<file path="src/rtl/rob.sv">
// Reorder buffer: circular queue that allocates in program order, completes out of order
// from the CDB and retires one entry per cycle. Optional macro ROB_WB_BYPASS_EN forwards
// a same-cycle writeback onto the issue-queue operand-read ports.
module rob #(
  parameter int ROB_DEPTH      = 8,
  parameter int XLEN           = 32,
  parameter int GPR_ADDR_WIDTH = 5,
  localparam int TW            = $clog2(ROB_DEPTH)
) (
  input  logic                      clk,
  input  logic                      rst_n,

  input  logic                      alloc_req,
  input  logic [GPR_ADDR_WIDTH-1:0] alloc_dst_addr,
  input  logic                      alloc_dst_wen,
  output logic                      alloc_ready,
  output logic                      allocate_en,
  output logic [TW-1:0]             rob_alloc_tag_2rat,
  output logic [GPR_ADDR_WIDTH-1:0] rob_alloc_dst_addr_2rat,
  output logic                      rob_alloc_dst_wen_2rat,

  input  logic                      wb_en,
  input  logic [TW-1:0]             wb_tag,
  input  logic [XLEN-1:0]           wb_data,
  input  logic                      wb_br_taken,
  input  logic                      wb_exp,

  input  logic [TW-1:0]             rd1_tag,
  input  logic [TW-1:0]             rd2_tag,
  output logic                      rd1_ready,
  output logic                      rd2_ready,
  output logic [XLEN-1:0]           rd1_data,
  output logic [XLEN-1:0]           rd2_data,

  output logic                      commit_dst_en,
  output logic                      commit_valid,
  output logic [GPR_ADDR_WIDTH-1:0] rob_commit_dst_addr_2rat,
  output logic [TW-1:0]             rob_commit_Paddr,
  output logic [XLEN-1:0]           commit_data,
  output logic                      rob_commit_br_taken,
  output logic                      rob_commit_exp_en,

  output logic                      rob_empty,
  output logic                      rob_full
);

  localparam logic [TW:0] FULL_COUNT = (TW+1)'(ROB_DEPTH);

  // Control state (reset)
  logic [TW-1:0]        head_q;
  logic [TW-1:0]        tail_q;
  logic [TW:0]          count_q;
  logic [ROB_DEPTH-1:0] valid_q;
  logic [ROB_DEPTH-1:0] done_q;

  // Payload state (no reset)
  logic [XLEN-1:0]           data_q     [ROB_DEPTH];
  logic [GPR_ADDR_WIDTH-1:0] dst_addr_q [ROB_DEPTH];
  logic [ROB_DEPTH-1:0]      dst_wen_q;
  logic [ROB_DEPTH-1:0]      br_q;
  logic [ROB_DEPTH-1:0]      exp_q;

  logic wb_hit;
  logic flush_pending;

  // ---------------------------------------------------------------------------
  // Allocation side
  // ---------------------------------------------------------------------------
  assign rob_full    = (count_q == FULL_COUNT);
  assign rob_empty   = (count_q == '0);
  assign alloc_ready = !rob_full && !flush_pending;
  assign allocate_en = alloc_req && alloc_ready;

  assign rob_alloc_tag_2rat      = tail_q;
  assign rob_alloc_dst_addr_2rat = alloc_dst_addr;
  assign rob_alloc_dst_wen_2rat  = alloc_dst_wen;

  assign wb_hit = wb_en && valid_q[wb_tag];

  // ---------------------------------------------------------------------------
  // Retire side: the head may leave only once its result is latched, and never
  // while reset is being applied.
  // ---------------------------------------------------------------------------
  assign commit_valid  = rst_n && valid_q[head_q] && done_q[head_q];
  assign flush_pending = commit_valid && (br_q[head_q] || exp_q[head_q]);

  assign commit_dst_en            = commit_valid && dst_wen_q[head_q] && (dst_addr_q[head_q] != '0);
  assign rob_commit_dst_addr_2rat = commit_valid ? dst_addr_q[head_q] : '0;
  assign commit_data              = commit_valid ? data_q[head_q] : '0;
  assign rob_commit_br_taken      = commit_valid && br_q[head_q];
  assign rob_commit_exp_en        = commit_valid && exp_q[head_q];
  assign rob_commit_Paddr         = head_q;

  // ---------------------------------------------------------------------------
  // Queue pointers and per-entry valid/done
  // ---------------------------------------------------------------------------
  // NOTE: all clocked state uses non-blocking assignments so every register
  // samples the pre-edge value of every other, independent of statement order.
  always_ff @(posedge clk) begin
    if (!rst_n) begin
      head_q  <= '0;
      tail_q  <= '0;
      count_q <= '0;
      valid_q <= '0;
      done_q  <= '0;
    end else if (flush_pending) begin
      head_q  <= '0;
      tail_q  <= '0;
      count_q <= '0;
      valid_q <= '0;
      done_q  <= '0;
    end else begin
      if (wb_hit) begin
        done_q[wb_tag] <= 1'b1;
      end

      // The allocated slot is never the written-back one (it is invalid)
      // nor the head being retired (the queue would have to be full).
      if (allocate_en) begin
        valid_q[tail_q] <= 1'b1;
        done_q[tail_q]  <= 1'b0;
        tail_q          <= tail_q + TW'(1);
      end

      if (commit_valid) begin
        valid_q[head_q] <= 1'b0;
        head_q          <= head_q + TW'(1);
      end

      unique case ({allocate_en, commit_valid})
        2'b10:   count_q <= count_q + (TW+1)'(1);
        2'b01:   count_q <= count_q - (TW+1)'(1);
        default: count_q <= count_q;
      endcase
    end
  end

  // ---------------------------------------------------------------------------
  // Entry payload
  // ---------------------------------------------------------------------------
  // NOTE: the payload array is deliberately not reset; every field is written
  // at allocate or writeback before valid/done let it reach an output.
  always_ff @(posedge clk) begin
    if (rst_n && !flush_pending) begin
      if (allocate_en) begin
        dst_addr_q[tail_q] <= alloc_dst_addr;
        dst_wen_q[tail_q]  <= alloc_dst_wen;
        br_q[tail_q]       <= 1'b0;
        exp_q[tail_q]      <= 1'b0;
      end
      if (wb_hit) begin
        data_q[wb_tag] <= wb_data;
        br_q[wb_tag]   <= wb_br_taken;
        exp_q[wb_tag]  <= wb_exp;
      end
    end
  end

  // ---------------------------------------------------------------------------
  // Operand-read ports for the issue queue
  // ---------------------------------------------------------------------------
  // NOTE: each combinational output gets a default at the top of its block so
  // no path leaves it unassigned and no latch is inferred.
  always_comb begin
    rd1_ready = valid_q[rd1_tag] && done_q[rd1_tag];
    rd1_data  = rd1_ready ? data_q[rd1_tag] : '0;
`ifdef ROB_WB_BYPASS_EN
    if (wb_en && (wb_tag == rd1_tag) && valid_q[rd1_tag]) begin
      rd1_ready = 1'b1;
      rd1_data  = wb_data;
    end
`endif
  end

  always_comb begin
    rd2_ready = valid_q[rd2_tag] && done_q[rd2_tag];
    rd2_data  = rd2_ready ? data_q[rd2_tag] : '0;
`ifdef ROB_WB_BYPASS_EN
    if (wb_en && (wb_tag == rd2_tag) && valid_q[rd2_tag]) begin
      rd2_ready = 1'b1;
      rd2_data  = wb_data;
    end
`endif
  end

endmodule

</file>
<file path="config.mk">
export PLATFORM = ihp-sg13g2
export DESIGN_NAME = rob
export DESIGN_NICKNAME = d
export VERILOG_FILES = /design/src/rtl/rob.sv
export SDC_FILE = /design/constraint.sdc
export NUM_CORES = 1
export LEC_CHECK = 0
export BUFFER_PORTS_ARGS = -buffer_cell sg13g2_buf_2
export CORE_ASPECT_RATIO = 0.5
export CORE_MARGIN = 22
export CORE_UTILIZATION = 48
export DETAILED_ROUTE_END_ITERATION = 10
export PLACE_DENSITY = 0.67
export SKIP_CTS_REPAIR_TIMING = 1
export SYNTH_ARGS = -nofsm -noshare
export SYNTH_HDL_FRONTEND = slang
export SYNTH_SLANG_ARGS = --single-unit
</file>
<file path="constraint.sdc">
create_clock -name clk -period 3.9 [get_ports clk]
set_input_delay 0.975 -clock clk [delete_from_list [all_inputs] [get_ports clk]]
set_output_delay 0.975 -clock clk [all_outputs]
set_load 0.05 [all_outputs]
</file>
==> results of run 1 <==
[metrics by stage]
step / area, sq um / worst slack (ns) / utilization / hold WS [ns]
CTS: 43890 / 0.5482 / 0.5626 / 0.3011
global placement: 41280 / 0.5587 / 0.5291 / 0.2885
floorplan: 40440 / 0.6826 / - / 0.2742
finish: 43890 / 0.5471 / 0.5626 / 0.2987
detailed placement: 41280 / 0.5530 / 0.5291 / 0.2915
global route: 43890 / 0.4624 / 0.5626 / 0.3161
[layout by cell type (no fill, tap or decap), drive strengths merged]
cell,count
xnor2,9
nand2b,4
a221oi,5
nand3b,3
o21ai,32
or3,1
mux2,314
mux4,210
inv,31
nor2b,114
nor2,142
or2,9
nand4,2
nand3,21
tiehi,349
nand2,29
a22oi,10
nor3,8
a21oi,113
dfrbpq,349
a21o,1
and2,25
or4,1
and3,1
nor4,3
buf,422
[synthesized netlist by cell type]
cell type | instances | share of area
a21o_1 | 1 | 0.00033
a21oi_1 | 112 | 0.027
a21oi_2 | 1 | 0.00038
a221oi_1 | 5 | 0.0019
a22oi_1 | 10 | 0.0029
and2_1 | 25 | 0.0060
and3_1 | 1 | 0.00033
buf_1 | 135 | 0.026
buf_16 | 1 | 0.0012
buf_2 | 32 | 0.0077
buf_4 | 24 | 0.0092
buf_8 | 24 | 0.015
dfrbpq_1 | 349 | 0.45
inv_1 | 30 | 0.0043
inv_2 | 1 | 0.00019
mux2_1 | 314 | 0.15
mux4_1 | 210 | 0.21
nand2_1 | 24 | 0.0046
nand2_2 | 5 | 0.0014
nand2b_1 | 4 | 0.00096
nand3_1 | 21 | 0.0050
nand3b_1 | 3 | 0.0010
nand4_1 | 2 | 0.00057
nor2_1 | 141 | 0.027
nor2_2 | 1 | 0.00029
nor2b_1 | 112 | 0.027
nor2b_2 | 2 | 0.00067
nor3_1 | 6 | 0.0014
nor3_2 | 2 | 0.00086
nor4_1 | 2 | 0.00057
nor4_2 | 1 | 0.00057
o21ai_1 | 32 | 0.0077
or2_1 | 9 | 0.0022
or3_1 | 1 | 0.00033
or4_1 | 1 | 0.00038
tiehi | 1 | 0.00019
xnor2_1 | 9 | 0.0034
[path summary, 6_finish.rpt]
path                                           from       endpoint  depth (start not counted)
worst max-delay path                     rd2_tag[1]   rd2_data[15]                          9
worst min-delay path                       exp_q[0]       exp_q[0]                          2
worst max register to register  rob_commit_Paddr[1]  data_q[1][20]                         12
worst min register to register             exp_q[0]       exp_q[0]                          2
[routing by layer]
metal   track usage  up-vias
Metal5            0        -
Metal3       0.1517      134
Metal4    0.0005191        2
Metal1            -     7242
Metal2       0.2238     6430
[cells by family (layout without fill, tap and decap cells)]
logic type,after synthesis,after routing
mux,524,524
simple gates,363,363
flops,349,349
buf+inv,247,453
compound gates,161,161
xor+xnor,9,9
other cells,1,349
[area by class of cell]
class	count	area (sq um)	area share
multi-input combinational	1057	18410	0.4195
inverter	31	170.6	0.003886
sequential	349	17100	0.3895
clock buffer	58	2609	0.05944
tie	349	2533	0.05770
timing repair buffer	364	3070	0.06994
[registers in the layout, indices dropped and copies added (netlist names), named ones only]
name                cells
rob_commit_Paddr        3
valid_q                 8
br_q                    8
data_q                256
rob_alloc_tag_2rat      3
done_q                  8
dst_wen_q               8
dst_addr_q             40
exp_q                   8
count_q                 4
[critical path, stage by stage]
cell,delay [ns]
buf_2,0.15
buf_2,0.17
buf_1,0.23
buf_1,0.28
mux4_1,0.14
nor2b_1,0.10
a21oi_1,0.05
nor2_1,0.09
buf_2,0.17
[power breakdown]
part	switching, uW	total (uW)	internal, uW
registers	131	5310	5180
clock network	1110	3260	2140
logic	280	725	445
total	1530	9290	7770
==> summary.log, run 1 <==
qor: critical_path.worst_setup_path_start_kind input port
qor: die.io_pins 176
qor: critical_path.critical_path_required 2.92 ns
qor: sta.setup-violations-final 0
qor: die.core_region_area 78030 sq um
qor: status.status completed
qor: critical_path.worstPathMaxFanout 8
qor: sta.timing_worst_slew_pin_value 0.4550 ns
qor: placed_design.gp_congestion 0.4932
qor: sta.headroom_to_the_max_slew_limit 0.8185
qor: synthesis.seq_area_frac_synth 0.4509
qor: drt.route.detailed.wl_per_inst 34.42 um
qor: synthesis.dominant_combinational_cell_family_by_area_after_synthesis multiplexers
qor: finish.final-instance-count-excl-fill 2208
qor: power_and_ir_drop.post-layout-total-power 9295 uW
qor: placed_design.port-buffer-count 175
qor: cts.tritoncts_num_sinks 349
qor: die.placement_rows 52
qor: synthesis.post_synth_and_or_nand_nor_area_fraction 0.08096
qor: finish.layout-drive-gt1-share 0.1241
qor: synthesis.mean_instance_size_in_the_synthesized_netlist 22.93 sq um
qor: finish.num-nets-final 2258
qor: critical_path.register_to_register_path_setup_slack 1.06 ns
qor: global_route.via_count_of_the_first_global_routing_pass 15130
qor: finish.fillCellCount 3949
qor: drt.vias 13810
qor: critical_path.path_class in -> out
qor: sta.final.min_clock_period 3.353 ns
qor: synthesis.ys_ff_latch 349
qor: die.tap_cells 0
qor: cts.tritoncts.num_buffers 53
qor: sta.fin_skew 0.01134 ns
qor: sta.setup_tns 0 ns
qor: drt.dr.pass1.iters 4
qor: cts.ctsRootBufferMaster buf_16
qor: critical_path.end_kind output pin
qor: sta.max_freq 298.2 MHz
qor: placed_design.hpwl 58270 um
qor: placed_design.dpl.cell_count 2150
qor: drt.post-route-drc-count 0
qor: drt.violation_count_after_the_first_detailed_route_iteration 598
qor: worst_hold_path.hp-class reg -> reg
qor: cts.clk-insertion-delay-late 0.28 ns
qor: global_route.grt_start_max_net_pins 9
qor: die.start_util 0.4860
qor: drt.antenna_left 0
qor: drt.routed_metal3_length 33900 um
qor: run.max-cap-violations 0
qor: cts.clk_path_buf_depth 3
qor: drt.metal4WireLength 986 um
qor: cts.cts_tree done
qor: power_and_ir_drop.worst_ir_drop_vdd 4.824 mV
qor: global_route.grt_residual_overflow 0
qor: power_and_ir_drop.leakage 2.414 uW
qor: cts.clk_pin_slew_worst_paths 0.03 ns
qor: synthesis.synth.cell_area 37920 sq um
qor: critical_path.worst-endpoint-arrival 2.38 ns
qor: sta.hold_viol 0
qor: drt.route.final.wire_length 75990 um
qor: drt.dr.max_layer_used Metal5
qor: drt.detail_route.wirelength.metal2 41100 um
qor: synthesis.synthesis.yosys.warnings 1
qor: global_route.global_route_wire_length_before_repair 115000 um
qor: drt.route.detailed.vias_per_inst 6.254
qor: global_route.grt_util_all_layers 0.09205
qor: synthesis.area_share_of_xor_xnor_cells_in_the_synthesized_design 0.003445
qor: sta.slew_violations 0
qor: finish.area_delta_synth_final 15.76%
qor: power_and_ir_drop.power_density 211.8 nW/um^2
qor: synthesis.gate_count_after_technology_mapping 1654
qor: finish.antennaDiodeCount 0
qor: synthesis.synth_compound_area_frac 0.03994
qor: cts.h_tree_depth 3
qor: synthesis.synth.distinct_cells 37
qor: die.die_area 107200 sq um
qor: sta.drv_fanout 0
qor: synthesis.muxShareOfSynthArea 0.3613
qor: sta.setup_repair_after_global_routing_missed_its_margin false
qor: global_route.grt_antenna_before_repair 0
qor: die.dieWidth 441.5 um
qor: die.fp.dieH 242.7 um
qor: sta.final.period_utilization 0.8597
(Power assumes the default switching activity.)
==> inputs of run 2 (changes only) <==
- PLACE_DENSITY: 0.67 -> 0.7
- clock period: 3.9 -> 3 ns (I/O delays scaled with it)
==> run 2 against run 1 <==
Effect of this change:
- hold slack lost 0.00056 ns
- routed wire length rose by 4.4%
- first-iteration DRC count increased by 36%
- flip-flop and latch count is the same
- total power up 30%
- clock skew is 0.00086 ns higher
- critical path type unchanged
- sequential share of layout area decreased by 0.37 points
- count of clock-buffer cells in the layout is the same
- global-route usage rose by 0.35 points
- register-to-register slack got worse by 0.77 ns
==> summary.log, run 2 (same netlist as run 1, synthesis figures left out) <==
qor: critical_path.cp_top_family buffers and inverters
qor: sta.hold_viol 0
qor: sta.final.min_clock_period 2.770 ns
qor: power_and_ir_drop.sw_frac_of_total 0.1644
qor: cts.ctsRootBufferMaster buf_16
qor: sta.fin_skew 0.01220 ns
qor: status.status completed
qor: drt.post-route-drc-count 0
qor: cts.tritoncts.num_buffers 53
qor: drt.detail_route.wirelength.metal2 43440 um
qor: finish.largest_register_ff_count 256
qor: die.fp.dieH 242.7 um
qor: drt.dr.pass1.iters 4
qor: worst_hold_path.launch_point_of_the_worst_hold_path br_q[4]
qor: finish.regMostFlops data_q
qor: critical_path.critical_path_required 2.25 ns
qor: power_and_ir_drop.combinationalPowerShare 0.080
qor: global_route.grt_start_max_net_pins 9
qor: sta.max_freq 361.1 MHz
qor: sta.headroom_to_the_max_slew_limit 0.8499
qor: critical_path.register_to_register_path_setup_slack 0.29 ns
qor: sta.final.period_utilization 0.9232
qor: worst_hold_path.hp-class reg -> reg
qor: power_and_ir_drop.seq_power_share 0.570
qor: sta.setup_repair_after_global_routing_missed_its_margin false
qor: worst_hold_path.worst_hold_path_endpoint br_q[4]
qor: die.core_region_area 78030 sq um
qor: sta.timing_worst_slew_pin_value 0.3762 ns
qor: sta.drv_fanout 0
qor: placed_design.gp_congestion 0.4875
qor: critical_path.slowest_delay 0.31 ns
qor: die.die_area 107200 sq um
qor: sta.slew_violations 0
qor: cts.clk-insertion-delay-late 0.28 ns
qor: critical_path.critical_path.n_buffers_inverters 4
qor: drt.violation_count_after_the_first_detailed_route_iteration 816
qor: finish.area_delta_synth_final 16.86%
qor: finish.antennaDiodeCount 0
qor: drt.vias 14110
qor: critical_path.path_class in -> out
qor: drt.antenna_left 0
qor: critical_path.timing.critical_path.cells buf_2 -> buf_2 -> buf_1 -> mux4_1 -> nor2b_1 -> a21oi_1 -> nor2_1 -> buf_2
qor: global_route.grt_util_all_layers 0.09557
qor: critical_path.reg2reg_from rob_commit_Paddr[1]
qor: critical_path.reg2reg_to data_q[6][13]
qor: drt.routed_metal3_length 34190 um
qor: drt.route.detailed.wl_per_inst 35.64 um
qor: global_route.global_route_wire_length_before_repair 118800 um
qor: sta.setup-violations-final 0
qor: sta.setup_tns 0 ns
qor: finish.fillCellCount 3914
qor: finish.num-nets-final 2275
qor: power_and_ir_drop.post-layout-total-power 12100 uW
qor: critical_path.worst_setup_path_start_kind input port
qor: critical_path.worst-endpoint-arrival 2.02 ns
qor: critical_path.end_kind output pin
qor: die.tap_cells 0
qor: power_and_ir_drop.power.internal 10110 uW
qor: cts.cts_tree done
qor: global_route.grt_antenna_before_repair 0
qor: global_route.grt_residual_overflow 0
qor: critical_path.worstPathMaxFanout 8
qor: cts.h_tree_depth 3
qor: cts.clk_path_buf_depth 3
qor: finish.layout-drive-gt1-share 0.1389
qor: drt.route.final.wire_length 79300 um
qor: power_and_ir_drop.switchingPower 1989 uW
qor: die.start_util 0.4860
qor: run.max-cap-violations 0
qor: cts.clk_pin_slew_worst_paths 0.03 ns
qor: power_and_ir_drop.power_density 273.0 nW/um^2
qor: global_route.via_count_of_the_first_global_routing_pass 14990
qor: placed_design.hpwl 60200 um
qor: power_and_ir_drop.share_of_power_burned_in_the_clock_network 0.350
qor: drt.dr.max_layer_used Metal5
qor: die.placement_rows 52
qor: cts.tritoncts_num_sinks 349
qor: die.io_pins 176
qor: power_and_ir_drop.worst_ir_drop_vdd 4.517 mV
qor: power_and_ir_drop.leakage 2.398 uW
qor: drt.route.detailed.vias_per_inst 6.342
qor: worst_hold_path.hold_path_depth 2
qor: critical_path.slowest_stage buf_1
qor: finish.largestRegisters data_q (256), dst_addr_q (40)
qor: drt.metal4WireLength 1614 um
qor: critical_path.timing.critical_path.mode_cell buf_2
qor: critical_path.rr_worst_depth 11
qor: die.dieWidth 441.5 um
qor: placed_design.port-buffer-count 175
qor: finish.most-common-layout-cells 349 x dfrbpq_1, 349 x tiehi, 314 x mux2_1
run 2: cell types whose count changed in the layout (fill, tap and decap cells not counted):
cell	change
buf_1	-18
buf_16	+1
buf_2	+18
buf_4	+4
buf_8	+12
run 2: cell type report:
type / instances / area (sq um) / share of cell area
sequential: 349 / 17100 / 0.3858
timing repair buffer: 381 / 3489 / 0.07874
multi-input combinational: 1057 / 18410 / 0.4155
inverter: 31 / 170.6 / 0.003849
clock buffer: 58 / 2609 / 0.05888
tie: 349 / 2533 / 0.05716
run 2: per-layer routing:
| metal | GRT usage | up-vias |
|---|---|---|
| Metal3 | 0.1511 | 263 |
| Metal4 | 0.0004393 | 4 |
| Metal2 | 0.2406 | 6554 |
| Metal1 | - | 7289 |
| Metal5 | 0 | - |
run 2: worst reg2reg max path: cells and delay by family, from the launching register on:
family,cells,stage delay (ns)
buf+inv,4,0.88
flops,1,0.38
simple gates,3,0.72
compound gates,3,0.47
mux,1,0.16
run 2: stage by stage:
step | worst slack, ns | hold WS (ns) | util | cells | area, sq um
floorplan | 0.2326 | 0.2742 | - | 2002 | 40440
global placement | 0.2281 | 0.2947 | 0.5337 | 2162 | 41640
detailed placement | 0.2216 | 0.2966 | 0.5337 | 2162 | 41640
CTS | 0.1943 | 0.3042 | 0.5672 | 2220 | 44250
global route | 0.04479 | 0.3206 | 0.5679 | 2225 | 44310
finish | 0.2303 | 0.2982 | 0.5679 | 2225 | 44310
run 2: power by group through the flow:
stage	sequential (uW)	combinational [uW]	clock, uW
after floorplan	6890	798	0
after global placement	6940	942	0
after detailed placement	6950	950	0
after CTS	6900	955	4250
after global routing	6930	1040	4410
final	6900	962	4240
run 2: how the worst max path moves through the flow:
stage,to,depth (start not counted),from,slack [ns]
2_1_floorplan,rd1_data[10],6,rd1_tag[0],0.23
3_3_place_gp,rd2_data[9],8,rd2_tag[0],0.23
3_5_place_dp,data_q[7][3],10,rob_commit_Paddr[1],0.22
4_1_cts,data_q[7][3],10,rob_commit_Paddr[1],0.19
5_1_grt,rob_commit_br_taken,8,rob_commit_Paddr[1],0.04
6_report,rd2_data[15],8,rd2_tag[1],0.23
